**config.mk**
```make
export PLATFORM = asap7
export DESIGN_NAME = prl_hard_reset_rx_flat
export DESIGN_NICKNAME = d
export VERILOG_FILES = /design/src/rtl/prl_hard_reset_rx_if.sv /design/src/rtl/prl_hard_reset_rx.sv /design/src/flat_wrapper.sv
export SDC_FILE = /design/constraint.sdc
export NUM_CORES = 1
export LEC_CHECK = 0
export BUFFER_PORTS_ARGS = -buffer_cell BUFx2_ASAP7_75t_R
export CELL_PAD_IN_SITES_DETAIL_PLACEMENT = 0
export CELL_PAD_IN_SITES_GLOBAL_PLACEMENT = 1
export CORE_ASPECT_RATIO = 0.9
export CORE_UTILIZATION = 36
export CORNER = WC
export CTS_BUF_LIST = BUFx8_ASAP7_75t_R
export CTS_CLUSTER_DIAMETER = 20
export DETAILED_ROUTE_END_ITERATION = 8
export PLACE_DENSITY = 0.93
export SYNTH_ARGS = -nofsm -noshare
export SYNTH_HDL_FRONTEND = slang
export SYNTH_SLANG_ARGS = --single-unit
```
**constraint.sdc**
```tcl
# times in ps, capacitances in fF
create_clock -name CLK -period 470 [get_ports CLK]
set_clock_uncertainty 20 [all_clocks]
set_input_delay 70.5 -clock CLK [delete_from_list [all_inputs] [get_ports CLK]]
set_output_delay 70.5 -clock CLK [all_outputs]
set_load 5 [all_outputs]
```
**src/rtl/prl_hard_reset_rx_if.sv**
```systemverilog
// Bundle of PHY, TCPC register and policy-engine signals around the Hard Reset receiver.
// master drives the receiver's inputs; slave is the receiver itself.
interface prl_hard_reset_rx_if;
  logic        PHY_rx_hard_reset;
  logic        PHY_rx_cable_reset;
  logic [7:0]  RECEIVE_DETECT;
  logic [15:0] ALERT_clear;
  logic        PE_hard_reset_done;
  logic [15:0] ALERT;
  logic        RECEIVE_DETECT_clear;
  logic [7:0]  RECEIVE_BYTE_COUNT;
  logic        prl_layer_reset;
  logic        rx_buffer_flush;
  logic        PE_hard_reset_ind;
  logic        rx_is_cable;
  logic        hr_busy;
  logic        hr_done;
  logic        hr_timeout;
`ifdef HR_RX_EVENT_COUNT_EN
  logic [7:0]  hr_event_count;
`endif

  modport master (
    output PHY_rx_hard_reset, PHY_rx_cable_reset, RECEIVE_DETECT, ALERT_clear, PE_hard_reset_done,
    input  ALERT, RECEIVE_DETECT_clear, RECEIVE_BYTE_COUNT, prl_layer_reset, rx_buffer_flush,
           PE_hard_reset_ind, rx_is_cable, hr_busy, hr_done, hr_timeout
`ifdef HR_RX_EVENT_COUNT_EN
    , input hr_event_count
`endif
  );

  modport slave (
    input  PHY_rx_hard_reset, PHY_rx_cable_reset, RECEIVE_DETECT, ALERT_clear, PE_hard_reset_done,
    output ALERT, RECEIVE_DETECT_clear, RECEIVE_BYTE_COUNT, prl_layer_reset, rx_buffer_flush,
           PE_hard_reset_ind, rx_is_cable, hr_busy, hr_done, hr_timeout
`ifdef HR_RX_EVENT_COUNT_EN
    , output hr_event_count
`endif
  );
endinterface

```
**src/rtl/prl_hard_reset_rx.sv**
```systemverilog
// Receive-side Hard/Cable Reset handler: resets PRL, flushes RX, raises ALERT, handshakes with PE (HR_RX_EVENT_COUNT_EN adds hr_event_count).
// Latency: accepted pulse at edge k -> prl_layer_reset in k+1, PE_hard_reset_ind and ALERT[3] in k+2.
// No backpressure: pulses arriving while busy are dropped; PE done or timeout ends the sequence.
module prl_hard_reset_rx #(
  parameter int TIMEOUT_CYCLES = 1000,
  parameter int TIMER_W        = 10
) (
  input logic                CLK,
  input logic                reset,
  prl_hard_reset_rx_if.slave bus
);

  typedef enum logic [4:0] {
    IDLE        = 5'b00001,
    RESET_LAYER = 5'b00010,
    INDICATE    = 5'b00100,
    WAIT_PE     = 5'b01000,
    COMPLETE    = 5'b10000
  } state_t;

  localparam logic [TIMER_W-1:0] TMR_LAST = TIMER_W'(TIMEOUT_CYCLES - 1);

  state_t             state, state_nxt;
  logic [TIMER_W-1:0] timer, timer_nxt;
  logic               alert_hr, alert_hr_nxt;
  logic               is_cable, is_cable_nxt;
  logic               timeout, timeout_nxt;
  logic [7:0]         byte_count, byte_count_nxt;
  logic               accept_hr, accept_cr, accept;

  assign accept_hr = bus.PHY_rx_hard_reset  & bus.RECEIVE_DETECT[5];
  assign accept_cr = bus.PHY_rx_cable_reset & bus.RECEIVE_DETECT[6];
  assign accept    = (state == IDLE) & (accept_hr | accept_cr);

  always_ff @(posedge CLK) begin
    if (!reset) begin
      state      <= IDLE;
      timer      <= '0;
      alert_hr   <= 1'b0;
      is_cable   <= 1'b0;
      timeout    <= 1'b0;
      byte_count <= 8'h00;
    end else begin
      state      <= state_nxt;
      timer      <= timer_nxt;
      alert_hr   <= alert_hr_nxt;
      is_cable   <= is_cable_nxt;
      timeout    <= timeout_nxt;
      byte_count <= byte_count_nxt;
    end
  end

  always_comb begin
    state_nxt      = state;
    timer_nxt      = timer;
    is_cable_nxt   = is_cable;
    timeout_nxt    = timeout;
    byte_count_nxt = byte_count;
    // W1C clear loses to a set landing in the same cycle
    alert_hr_nxt   = alert_hr & ~bus.ALERT_clear[3];
    case (state)
      IDLE: begin
        if (accept) begin
          state_nxt    = RESET_LAYER;
          is_cable_nxt = accept_cr;
          timeout_nxt  = 1'b0;
        end
      end
      RESET_LAYER: begin
        state_nxt      = INDICATE;
        alert_hr_nxt   = 1'b1;
        byte_count_nxt = 8'h00;
      end
      INDICATE: begin
        state_nxt = WAIT_PE;
        timer_nxt = '0;
      end
      WAIT_PE: begin
        if (bus.PE_hard_reset_done) begin
          state_nxt = COMPLETE;
        end else if (timer == TMR_LAST) begin
          state_nxt   = COMPLETE;
          timeout_nxt = 1'b1;
        end else begin
          timer_nxt = timer + 1'b1;
        end
      end
      COMPLETE: state_nxt = IDLE;
      default:  state_nxt = IDLE;
    endcase
  end

  assign bus.ALERT                = {12'h000, alert_hr, 3'b000};
  assign bus.prl_layer_reset      = (state == RESET_LAYER);
  assign bus.rx_buffer_flush      = (state == RESET_LAYER);
  assign bus.RECEIVE_DETECT_clear = (state == RESET_LAYER);
  assign bus.PE_hard_reset_ind    = (state == INDICATE);
  assign bus.hr_done              = (state == COMPLETE);
  assign bus.hr_busy              = (state != IDLE);
  assign bus.rx_is_cable          = is_cable;
  assign bus.hr_timeout           = timeout;
  assign bus.RECEIVE_BYTE_COUNT   = byte_count;

`ifdef HR_RX_EVENT_COUNT_EN
  logic [7:0] evt_cnt;
  always_ff @(posedge CLK) begin
    if (!reset)                        evt_cnt <= 8'h00;
    else if (accept && evt_cnt != 8'hFF) evt_cnt <= evt_cnt + 8'h01;
  end
  assign bus.hr_event_count = evt_cnt;
`endif

  logic unused_bits;
  assign unused_bits = ^{bus.RECEIVE_DETECT[7], bus.RECEIVE_DETECT[4:0],
                         bus.ALERT_clear[15:4], bus.ALERT_clear[2:0]};

endmodule

```
**src/flat_wrapper.sv**
```systemverilog
// flat-port wrapper written by rule: the top's interface ports become plain ports
module prl_hard_reset_rx_flat 
#(
  parameter int TIMEOUT_CYCLES = 1000,
  parameter int TIMER_W        = 10
)
  (CLK, reset, bus_PHY_rx_hard_reset, bus_PHY_rx_cable_reset, bus_RECEIVE_DETECT, bus_ALERT_clear, bus_PE_hard_reset_done, bus_ALERT, bus_RECEIVE_DETECT_clear, bus_RECEIVE_BYTE_COUNT, bus_prl_layer_reset, bus_rx_buffer_flush, bus_PE_hard_reset_ind, bus_rx_is_cable, bus_hr_busy, bus_hr_done, bus_hr_timeout);
  prl_hard_reset_rx_if bus_i ();
  input logic CLK;
  input logic reset;
  input wire logic [$bits(bus_i.PHY_rx_hard_reset)-1:0] bus_PHY_rx_hard_reset;
  input wire logic [$bits(bus_i.PHY_rx_cable_reset)-1:0] bus_PHY_rx_cable_reset;
  input wire logic [$bits(bus_i.RECEIVE_DETECT)-1:0] bus_RECEIVE_DETECT;
  input wire logic [$bits(bus_i.ALERT_clear)-1:0] bus_ALERT_clear;
  input wire logic [$bits(bus_i.PE_hard_reset_done)-1:0] bus_PE_hard_reset_done;
  output wire logic [$bits(bus_i.ALERT)-1:0] bus_ALERT;
  output wire logic [$bits(bus_i.RECEIVE_DETECT_clear)-1:0] bus_RECEIVE_DETECT_clear;
  output wire logic [$bits(bus_i.RECEIVE_BYTE_COUNT)-1:0] bus_RECEIVE_BYTE_COUNT;
  output wire logic [$bits(bus_i.prl_layer_reset)-1:0] bus_prl_layer_reset;
  output wire logic [$bits(bus_i.rx_buffer_flush)-1:0] bus_rx_buffer_flush;
  output wire logic [$bits(bus_i.PE_hard_reset_ind)-1:0] bus_PE_hard_reset_ind;
  output wire logic [$bits(bus_i.rx_is_cable)-1:0] bus_rx_is_cable;
  output wire logic [$bits(bus_i.hr_busy)-1:0] bus_hr_busy;
  output wire logic [$bits(bus_i.hr_done)-1:0] bus_hr_done;
  output wire logic [$bits(bus_i.hr_timeout)-1:0] bus_hr_timeout;
  assign bus_i.PHY_rx_hard_reset = bus_PHY_rx_hard_reset;
  assign bus_i.PHY_rx_cable_reset = bus_PHY_rx_cable_reset;
  assign bus_i.RECEIVE_DETECT = bus_RECEIVE_DETECT;
  assign bus_i.ALERT_clear = bus_ALERT_clear;
  assign bus_i.PE_hard_reset_done = bus_PE_hard_reset_done;
  assign bus_ALERT = bus_i.ALERT;
  assign bus_RECEIVE_DETECT_clear = bus_i.RECEIVE_DETECT_clear;
  assign bus_RECEIVE_BYTE_COUNT = bus_i.RECEIVE_BYTE_COUNT;
  assign bus_prl_layer_reset = bus_i.prl_layer_reset;
  assign bus_rx_buffer_flush = bus_i.rx_buffer_flush;
  assign bus_PE_hard_reset_ind = bus_i.PE_hard_reset_ind;
  assign bus_rx_is_cable = bus_i.rx_is_cable;
  assign bus_hr_busy = bus_i.hr_busy;
  assign bus_hr_done = bus_i.hr_done;
  assign bus_hr_timeout = bus_i.hr_timeout;
  prl_hard_reset_rx #(.TIMEOUT_CYCLES(TIMEOUT_CYCLES), .TIMER_W(TIMER_W)) u_core (.CLK(CLK), .reset(reset), .bus(bus_i));
endmodule
```
==> metrics, run 1 <==
Setup Total Neg Slack=0 ps; maximum capacitance violations=0; DR WL/cell=1.40 um; top cells by area, synth=DFFHQNx1, BUFx2, INVx1; Post-DP HPWL=roughly 240 um; Cells after Synth=150; Worst Max-Slew Pin Slew=121 ps; Die Span Y=8.51 um; RSZ-0062 raised after global routing=false; routability cong.=0.484; DRC Markers=0; multi-input combinational cell area=approximately 8.3 um2; clock buffer depth=2; via/cell ratio=between 5 and 6; # diodes=0; Power Density=between 5000 and 6000 nW/um2; number of fill cells=~250; Arrival @ worst endpoint=360 ps; starting density of the core=38.1%; layout overhead on the synthesized area=13.2%; Clk Latency, worst-skew pair=63 ps; vias in the first global route=1174; H-tree depth=1; r2r worst-path depth=5; global-route wire length before repair=between 400 and 500 um; Max FO, Critical Path=6; Tightest Hold Check Type=in -> reg; required time of the critical path=380 ps; Slowest-stage cell, CP=DFFHQNx1; core area=44.6 um2; CP startpoint=u_core.state[0]$_SDFFE_PN1P_; PortBufs=16; placed instance area=18.5 um2; crit end category=output pin; Peak VDD IR=1.55 mV; CTS Hold Bufs=0; Setup CP Type=reg -> out; critical path depth in cells=5; outcome=completed; FMAX=about 2200 MHz; CP Buf/Inv Count=4; Overall Power=a little under 100 uW; r2r endpoint=u_core.timer[5]$_SDFFE_PN0P_; final setup margin=a little under 20 ps; Netlist cell types=33; root buffer cell=BUFx8; Ports=61; Post-DRT Antenna Nets=0; Yosys warning total=1; final hold violation count=0; Die Wd=9.24 um; leading cell type in the layout, fill and taps excluded=BUFx2; CP Launch Type=flop; slew margin rel.=62.3%; Total GRT Usage=4.80%; Syn Area/Cell=0.113 um2; Final Cycle Share=95.8%; CTS tree=done; DRT Pass-1 Iters=2; critical path, cell by cell=BUFx2, INVx1, AND5x1, INVx1, BUFx2; post-CTS setup buffers=0; initial DRC count=29; leak pwr=231 nW; Die ar.=78.6 um2; share of layout cells above drive strength 1=between 20% and 30%; share of the synthesized area in the top cell type=30.9%; Design Area, Final=19.2 um2; Final Setup Violations=0; Place WS=26.9 ps; Net count, final=198; reg-to-reg slack, setup=32 ps; Critical path destination=bus_hr_busy; commonest cells after routing, fill and taps aside=BUFx2, TIELOx1, INVx1, DFFHQNx1; mapped cell area=17.0 um2; clock sinks=18; Num CTS Buffers=3; Seq/Total Area, Yosys=30.9%; Post-Route WL=300 um; sequential standard cell area=5.25 um2; r2r startpoint=u_core.timer[7]$_SDFFE_PN0P_; Worst path top cell family by delay=buffers and inverters; clock-pin transition on the worst setup and hold timing paths=22 ps; Max Transition Viols Final=0; CTS resizes=0; largest net degree at the start of global routing=17; max incr delay on CP=81 ps; Seq cells post-synth=18; via count=1234; Synth area leader=DFFHQNx1; # rows=23; GR Overflow Total=0; min cycle time layout=450 ps
cell type report:
type / count / area share (%)
clock buffer: 4 / 3.64
inverter: 19 / 4.32
multi-input combinational: 80 / 43.4
sequential: 18 / 27.3
tap: 46 / 6.98
tie: 23 / 5.24
timing repair buffer: 24 / 9.10
metal layers:
| metal | vias up | track usage [%] | routed length (um) |
|---|---|---|---|
| M1 | 505 | - | - |
| M2 | 625 | 10.2 | 115 |
| M3 | 73 | 8.15 | 128 |
| M4 | 31 | 2.01 | 25 |
| M5 | 0 | 3.44 | 31 |
| M6 | 0 | 0 | 0 |
| M7 | - | 0 | 0 |
cells in the mapped netlist:
| master | count |
|---|---|
| AO32x1 | 5 |
| NAND2x1 | 5 |
| BUFx3 | 4 |
| AO221x1 | 1 |
| DFFHQNx1 | 18 |
| OR4x2 | 1 |
| AND2x2 | 4 |
| NOR2x1 | 4 |
| AO21x2 | 2 |
| OR4x1 | 4 |
| AND3x2 | 1 |
| AND4x1 | 2 |
| AND2x4 | 1 |
| BUFx2 | 26 |
| AOI21x1 | 4 |
| AO22x1 | 1 |
| OA21x2 | 7 |
| TIELOx1 | 1 |
| AND3x1 | 7 |
| AND4x2 | 2 |
| BUFx5 | 1 |
| OR5x1 | 1 |
| OAI21x1 | 5 |
| OR2x4 | 1 |
| NOR3x1 | 1 |
| AND5x1 | 4 |
| NAND2x2 | 1 |
| OR2x2 | 1 |
| BUFx6f | 1 |
| NAND3x1 | 2 |
| AO21x1 | 6 |
| INVx1 | 19 |
| OR3x1 | 7 |
metrics by stage:
stage / instances / hold slack, ps / utilization (%)
after global routing: 214 / 33.0 / 43.1
final: 214 / 31.8 / 43.1
after detailed placement: 210 / 77.6 / 41.5
after global placement: 210 / 77.8 / 41.5
after floorplan: 172 / 71.0 / -
after CTS: 214 / 32.1 / 43.1
worst min-delay path, cell delays in order:
cell and delay (ps):
BUFx2 20, NOR2x1 11, OA21x2 34
sequential cells by signal (all words and copies together) (netlist names):
name                    flops
u_core.bus.hr_timeout       1
u_core.state                5
u_core.timer               10
u_core.alert_hr             1
u_core.bus.rx_is_cable      1
worst min path at each step:
| stage | startpoint | endpoint | slack (ps) | depth (start not counted) |
|---|---|---|---|---|
| after floorplan | reset | u_core.timer[8]$_SDFFE_PN0P_ | 71 | 2 |
| after global placement | u_core.bus.hr_timeout$_SDFFE_PN0P_ | u_core.bus.hr_timeout$_SDFFE_PN0P_ | 78 | 2 |
| after detailed placement | u_core.bus.hr_timeout$_SDFFE_PN0P_ | u_core.bus.hr_timeout$_SDFFE_PN0P_ | 78 | 2 |
| after CTS | bus_ALERT_clear[3] | u_core.alert_hr$_SDFF_PN0_ | 32 | 3 |
| after global routing | bus_ALERT_clear[3] | u_core.alert_hr$_SDFF_PN0_ | 33 | 3 |
| final | bus_ALERT_clear[3] | u_core.alert_hr$_SDFF_PN0_ | 32 | 3 |
cell families after synthesis:
logic type / after synthesis / share of synthesized area [%]
simple gates: 49 / 29.4
other cells: 1 / 0.258
buf+inv: 51 / 19.7
compound gates: 31 / 19.8
flops: 18 / 30.9
where the power goes:
group,internal (mW),switching (mW)
clock network,0.0225,0.0117
logic,0.00718,0.0157
registers,0.0384,0.000760
Power figures use the tool's default switching activity.
==> inputs of run 2 (changes only) <==
--- a/config.mk
+++ b/config.mk
@@ -14,7 +14,7 @@
 export CTS_BUF_LIST = BUFx8_ASAP7_75t_R
 export CTS_CLUSTER_DIAMETER = 20
 export DETAILED_ROUTE_END_ITERATION = 8
-export PLACE_DENSITY = 0.93
+export PLACE_DENSITY_LB_ADDON = 0.1
 export SYNTH_ARGS = -nofsm -noshare
 export SYNTH_HDL_FRONTEND = slang
 export SYNTH_SLANG_ARGS = --single-unit
==> run 2 against run 1 <==
Flip-flop and latch count did not move. Largest power group unchanged. Sequential power barely moved. Routed wire length rose by 12%. Design area rose by 0.38%. Total power rose by 0.42%. Critical endpoint unchanged. Critical path type unchanged. Hold slack got worse by 0.44 ps.
==> metrics, run 2 (synthesis gave the netlist of run 1 again) <==
routability cong.=0.529 (was 0.484); Max Transition Viols Final=0 (unchanged); Net count, final=199 (was 198); clock buffer depth=2 (unchanged); RSZ-0062 raised after global routing=false (unchanged); core area=44.6 um2 (unchanged); Num CTS Buffers=3 (unchanged); Place WS=34.5 ps (was 26.9 ps); min cycle time layout=447 ps (was 450 ps); Die Span Y=8.51 um (unchanged); DRT Pass-1 Iters=3 (was 2); Max FO, Critical Path=6 (unchanged); Tightest Hold Check Type=in -> reg (unchanged); layout overhead on the synthesized area=13.7% (was 13.2%); CTS Hold Bufs=0 (unchanged); initial DRC count=24 (was 29); r2r worst-path depth=5 (unchanged); final setup margin=22.5 ps (was 19.7 ps); slew margin rel.=68.2% (was 62.3%); via count=1236 (was 1234); leak pwr=234 nW (was 231 nW); biggest regs=u_core.timer: 10 flops, u_core.state: 5 flops (unchanged); Post-DRT Antenna Nets=0 (unchanged); clock-pin transition on the worst setup and hold timing paths=22 ps (about the same); Die Wd=9.24 um (unchanged); Final Setup Violations=0 (unchanged); # rows=23 (unchanged); starting density of the core=38.1% (unchanged); outcome=completed (unchanged); vias in the first global route=1166 (was 1174); CTS tree=done (unchanged); Ports=61 (unchanged); # diodes=0 (unchanged); Peak VDD IR=1.46 mV (was 1.55 mV); post-CTS setup buffers=0 (unchanged); critical path, cell by cell=BUFx2, INVx1, AND5x1, INVx1, BUFx2 (unchanged); Die ar.=78.6 um2 (unchanged); CP Buf/Inv Count=4 (unchanged); Final Cycle Share=95.2% (was 95.8%); Post-Route WL=336 um (was 300 um); leading cell type in the layout, fill and taps excluded=BUFx2 (unchanged); largest net degree at the start of global routing=17 (unchanged); Setup CP Type=reg -> out (unchanged); crit end category=output pin (unchanged); Slowest-stage cell, CP=DFFHQNx1 (unchanged); final hold violation count=0 (unchanged); global-route wire length before repair=532 um (was 476 um); max incr delay on CP=80 ps (was 81 ps); Reg with most FFs=u_core.timer (unchanged); Clk Latency, worst-skew pair=63 ps (about the same); hold wc startpoint=bus_ALERT_clear[3] (unchanged); CTS resizes=0 (unchanged); Worst Max-Slew Pin Slew=102 ps (was 121 ps); share of layout cells above drive strength 1=29.6% (was 29.2%); number of fill cells=254 (was 249); CP startpoint=u_core.state[0]$_SDFFE_PN1P_ (unchanged); CP Launch Type=flop (unchanged); Power Density=5020 nW/um2 (about the same); FMAX=2230 MHz (was 2220 MHz); r2r endpoint=u_core.timer[2]$_SDFFE_PN0P_ (was u_core.timer[5]$_SDFFE_PN0P_); Total GRT Usage=5.49% (was 4.80%); Arrival @ worst endpoint=357 ps (was 360 ps); H-tree depth=1 (unchanged); GR Overflow Total=0 (unchanged); required time of the critical path=380 ps (about the same); root buffer cell=BUFx8 (unchanged); max reg flops=10 (unchanged); critical path depth in cells=5 (unchanged); Setup Total Neg Slack=0 ps (unchanged); PortBufs=16 (unchanged); DRC Markers=0 (unchanged); commonest cells after routing, fill and taps aside=BUFx2, TIELOx1, INVx1, DFFHQNx1 (unchanged); Worst path top cell family by delay=buffers and inverters (unchanged); DR WL/cell=1.56 um (was 1.40 um); Post-DP HPWL=259 um (was 239 um); reg-to-reg slack, setup=41 ps (was 32 ps); via/cell ratio=5.75 (was 5.77); clock sinks=18 (unchanged); maximum capacitance violations=0 (unchanged); Critical path destination=bus_hr_busy (unchanged); r2r startpoint=u_core.timer[7]$_SDFFE_PN0P_ (unchanged)
[run 2: changes by cell type in the layout (fill, tap and decap cells not counted)]
| cell | change |
|---|---|
| BUFx2 | +1 |
[run 2: cell type report]
class | count | area, um2 | share of cell area, %
Clock buffer | 4 | 0.700 | 3.63
Timing Repair Buffer | 25 | 1.82 | 9.45
Sequential cell | 18 | 5.25 | 27.2
Tie cell | 23 | 1.01 | 5.22
Multi-Input combinational cell | 80 | 8.34 | 43.2
Inverter | 19 | 0.831 | 4.31
Tap cell | 46 | 1.34 | 6.95
[run 2: worst min-delay path, cell delays in order]
cell    delay, ps
BUFx2          19
NOR2x1         11
OA21x2         34
[run 2: metrics by stage]
step	instances	util, %	total power [mW]	hold WS [ps]	cell area, um2
2_1_floorplan	172	-	0.0615	71.0	17.9
3_3_place_gp	211	41.7	0.0633	79.8	18.6
3_5_place_dp	211	41.7	0.0634	79.0	18.6
4_1_cts	215	43.2	0.0973	31.2	19.3
5_1_grt	215	43.2	0.100	30.5	19.3
6_report	215	43.2	0.0969	31.4	19.3
[run 2: power breakdown]
part	leakage (nW)	switching, mW	internal, mW
sequential	46.4	0.000734	0.0384
combinational	174	0.0159	0.00719
clock	13.2	0.0120	0.0225
[run 2: how the worst min path moves through the flow]
stage,end,slack (ps),cells after the start
2_1_floorplan,u_core.timer[8]$_SDFFE_PN0P_,71,2
3_3_place_gp,u_core.bus.hr_timeout$_SDFFE_PN0P_,80,2
3_5_place_dp,u_core.bus.hr_timeout$_SDFFE_PN0P_,79,2
4_1_cts,u_core.alert_hr$_SDFF_PN0_,31,3
5_1_grt,u_core.alert_hr$_SDFF_PN0_,31,3
6_report,u_core.alert_hr$_SDFF_PN0_,31,3
[run 2: metal layers]
layer	part of all wire, %	wire length [um]	GRT usage [%]
M5	4.5	15	2.24
M6	0	0	0
M7	0	0	0
M4	9.5	32	2.99
M2	42	140	12.1
M3	44	147	9.66
==> inputs of run 3 (changes only) <==
--- a/config.mk
+++ b/config.mk
@@ -9,12 +9,14 @@
 export CELL_PAD_IN_SITES_DETAIL_PLACEMENT = 0
 export CELL_PAD_IN_SITES_GLOBAL_PLACEMENT = 1
 export CORE_ASPECT_RATIO = 0.9
+export CORE_MARGIN = 2
 export CORE_UTILIZATION = 36
 export CORNER = WC
 export CTS_BUF_LIST = BUFx8_ASAP7_75t_R
 export CTS_CLUSTER_DIAMETER = 20
 export DETAILED_ROUTE_END_ITERATION = 8
 export PLACE_DENSITY_LB_ADDON = 0.1
+export SKIP_CTS_REPAIR_TIMING = 1
 export SYNTH_ARGS = -nofsm -noshare
 export SYNTH_HDL_FRONTEND = slang
 export SYNTH_SLANG_ARGS = --single-unit
==> run 3 against run 2 <==
Setup slack lost 3.8 ps. Sequential power is essentially flat. Hold slack gained 1.8 ps. Flip-flop and latch count is the same. Total power shrank 6.3%. Via count grew 1.3%. Critical path type unchanged. Critical endpoint unchanged.
==> metrics, run 3 (synthesis gave the netlist of run 1 again) <==
outcome=completed (unchanged); Die Wd=11.2 um (was 9.24 um); H-tree depth=1 (unchanged); leading cell type in the layout, fill and taps excluded=BUFx2 (unchanged); CTS tree=done (unchanged); Post-DP HPWL=297 um (was 259 um); Peak VDD IR=1.36 mV (was 1.46 mV); CP Buf/Inv Count=4 (unchanged); clock buffer depth=2 (unchanged); M3 WL=167 um (was 147 um); # rows=23 (unchanged); Max Transition Viols Final=0 (unchanged); starting density of the core=38.1% (unchanged); via/cell ratio=5.88 (was 5.75); routability cong.=0.555 (was 0.529); DRC Markers=0 (unchanged); biggest regs=u_core.timer: 10 flops, u_core.state: 5 flops (unchanged); crit end category=output pin (unchanged); vias in the first global route=1158 (was 1166); Total GRT Usage=3.74% (was 5.49%); # diodes=0 (unchanged); DRT Pass-1 Iters=3 (unchanged); reg-to-reg slack, setup=28 ps (was 41 ps); critical path, cell by cell=BUFx2, INVx1, AND5x1, INVx1, BUFx2 (unchanged); layout overhead on the synthesized area=12.2% (was 13.7%); Max FO, Critical Path=6 (unchanged); Slowest-stage cell, CP=AND5x1 (was DFFHQNx1); placed insts=210 (was 211); multi-input combinational cell area=8.34 um2 (unchanged); Setup Total Neg Slack=0 ps (unchanged); routed length on M2=148 um (was 140 um); RSZ-0062 raised after global routing=false (unchanged); placed instance area=18.5 um2 (was 18.6 um2); Die Span Y=10.5 um (was 8.51 um); FMAX=2220 MHz (was 2230 MHz); r2r worst-path depth=5 (unchanged); Hold EP=u_core.alert_hr$_SDFF_PN0_ (unchanged); Final Cycle Share=96.0% (was 95.2%); largest net degree at the start of global routing=17 (unchanged); share of layout cells above drive strength 1=28.7% (was 29.6%); Worst Max-Slew Pin Slew=125 ps (was 102 ps); sequential standard cell area=5.25 um2 (unchanged); PortBufs=16 (unchanged); Reg with most FFs=u_core.timer (unchanged); r2r endpoint=u_core.timer[5]$_SDFFE_PN0P_ (was u_core.timer[2]$_SDFFE_PN0P_); global-route wire length before repair=562 um (was 532 um); Power Density=4770 nW/um2 (was 5020 nW/um2); required time of the critical path=380 ps (about the same); via count=1252 (was 1236); Num CTS Buffers=3 (unchanged); Die ar.=118 um2 (was 78.6 um2); min cycle time layout=451 ps (was 447 ps); max incr delay on CP=80 ps (about the same); initial DRC count=13 (was 24); Clk Latency, worst-skew pair=63 ps (about the same); Place WS=26.3 ps (was 34.5 ps); final setup margin=18.8 ps (was 22.5 ps); Net count, final=198 (was 199); root buffer cell=BUFx8 (unchanged); Design Area, Final=19.0 um2 (was 19.3 um2); max reg flops=10 (unchanged); Final Setup Violations=0 (unchanged); Worst path top cell family by delay=buffers and inverters (unchanged); GR Overflow Total=0 (unchanged); M4 WL=38 um (was 32 um); Tightest Hold Check Type=in -> reg (unchanged); Arrival @ worst endpoint=361 ps (was 357 ps); final hold violation count=0 (unchanged); DR WL/cell=1.72 um (was 1.56 um); r2r startpoint=u_core.timer[7]$_SDFFE_PN0P_ (unchanged); fin cells=213 (was 215); Post-Route WL=367 um (was 336 um); commonest cells after routing, fill and taps aside=BUFx2, TIELOx1, INVx1, DFFHQNx1 (unchanged); clock sinks=18 (unchanged); fin util=42.7% (was 43.2%); cell depth of the worst hold path=3 (unchanged); clock-pin transition on the worst setup and hold timing paths=20 ps (was 22 ps); number of fill cells=241 (was 254); maximum capacitance violations=0 (unchanged); Ports=61 (unchanged); core area=44.6 um2 (unchanged); Setup CP Type=reg -> out (unchanged); CP Launch Type=flop (unchanged); leak pwr=229 nW (was 234 nW); Post-DRT Antenna Nets=0 (unchanged); slew margin rel.=60.8% (was 68.2%); hold wc startpoint=bus_ALERT_clear[3] (unchanged)
run 3: changes by cell type in the layout (fill, tap and decap cells not counted):
cell,change
BUFx2,-1
BUFx8,-1
run 3: how the worst max path moves through the flow:
stage               depth (start not counted)  slack [ps]                         start                            to
floorplan                                   5          42  u_core.timer[6]$_SDFFE_PN0P_  u_core.timer[2]$_SDFFE_PN0P_
global placement                            5          25  u_core.timer[7]$_SDFFE_PN0P_  u_core.timer[5]$_SDFFE_PN0P_
detailed placement                          5          26  u_core.timer[7]$_SDFFE_PN0P_  u_core.timer[5]$_SDFFE_PN0P_
CTS                                         5          19  u_core.state[0]$_SDFFE_PN1P_                   bus_hr_busy
global route                                5           6  u_core.state[0]$_SDFFE_PN1P_                   bus_hr_busy
finish                                      5          19  u_core.state[0]$_SDFFE_PN1P_                   bus_hr_busy
run 3: area by class of cell:
class	count	area share, %
Inverter	19	4.36
Sequential cell	18	27.6
Tap cell	46	7.04
Timing Repair Buffer	24	9.19
Multi-Input combinational cell	80	43.8
Tie cell	23	5.28
Clock buffer	3	2.76
run 3: layer usage:
metal  GRT usage [%]  vias to the layer above  part of all wire, %
M1                 -                      504                    -
M2              7.63                      663                   40
M3              7.13                       67                   46
M4              2.34                       18                   10
M5              1.22                        0                  3.5
M6                 0                        0                    0
M7                 0                        -                    0
run 3: worst min-delay path: stages:
cell,delay (ps)
BUFx2,19
NOR2x1,11
OA21x2,34
run 3: stage by stage:
stage | power (mW) | hold WS [ps]
3_3_place_gp | 0.0634 | 79.6
2_1_floorplan | 0.0615 | 71.0
3_5_place_dp | 0.0637 | 80.1
5_1_grt | 0.0939 | 31.0
4_1_cts | 0.0913 | 32.6
6_report | 0.0908 | 33.2
run 3: where the power goes:
part / switching [mW] / total, mW / internal (mW) / leakage (nW)
sequential: 0.000761 / 0.0392 / 0.0384 / 46.4
combinational: 0.0161 / 0.0234 / 0.00719 / 173
clock: 0.0112 / 0.0282 / 0.0170 / 9.90
total: 0.0280 / 0.0908 / 0.0626 / 229
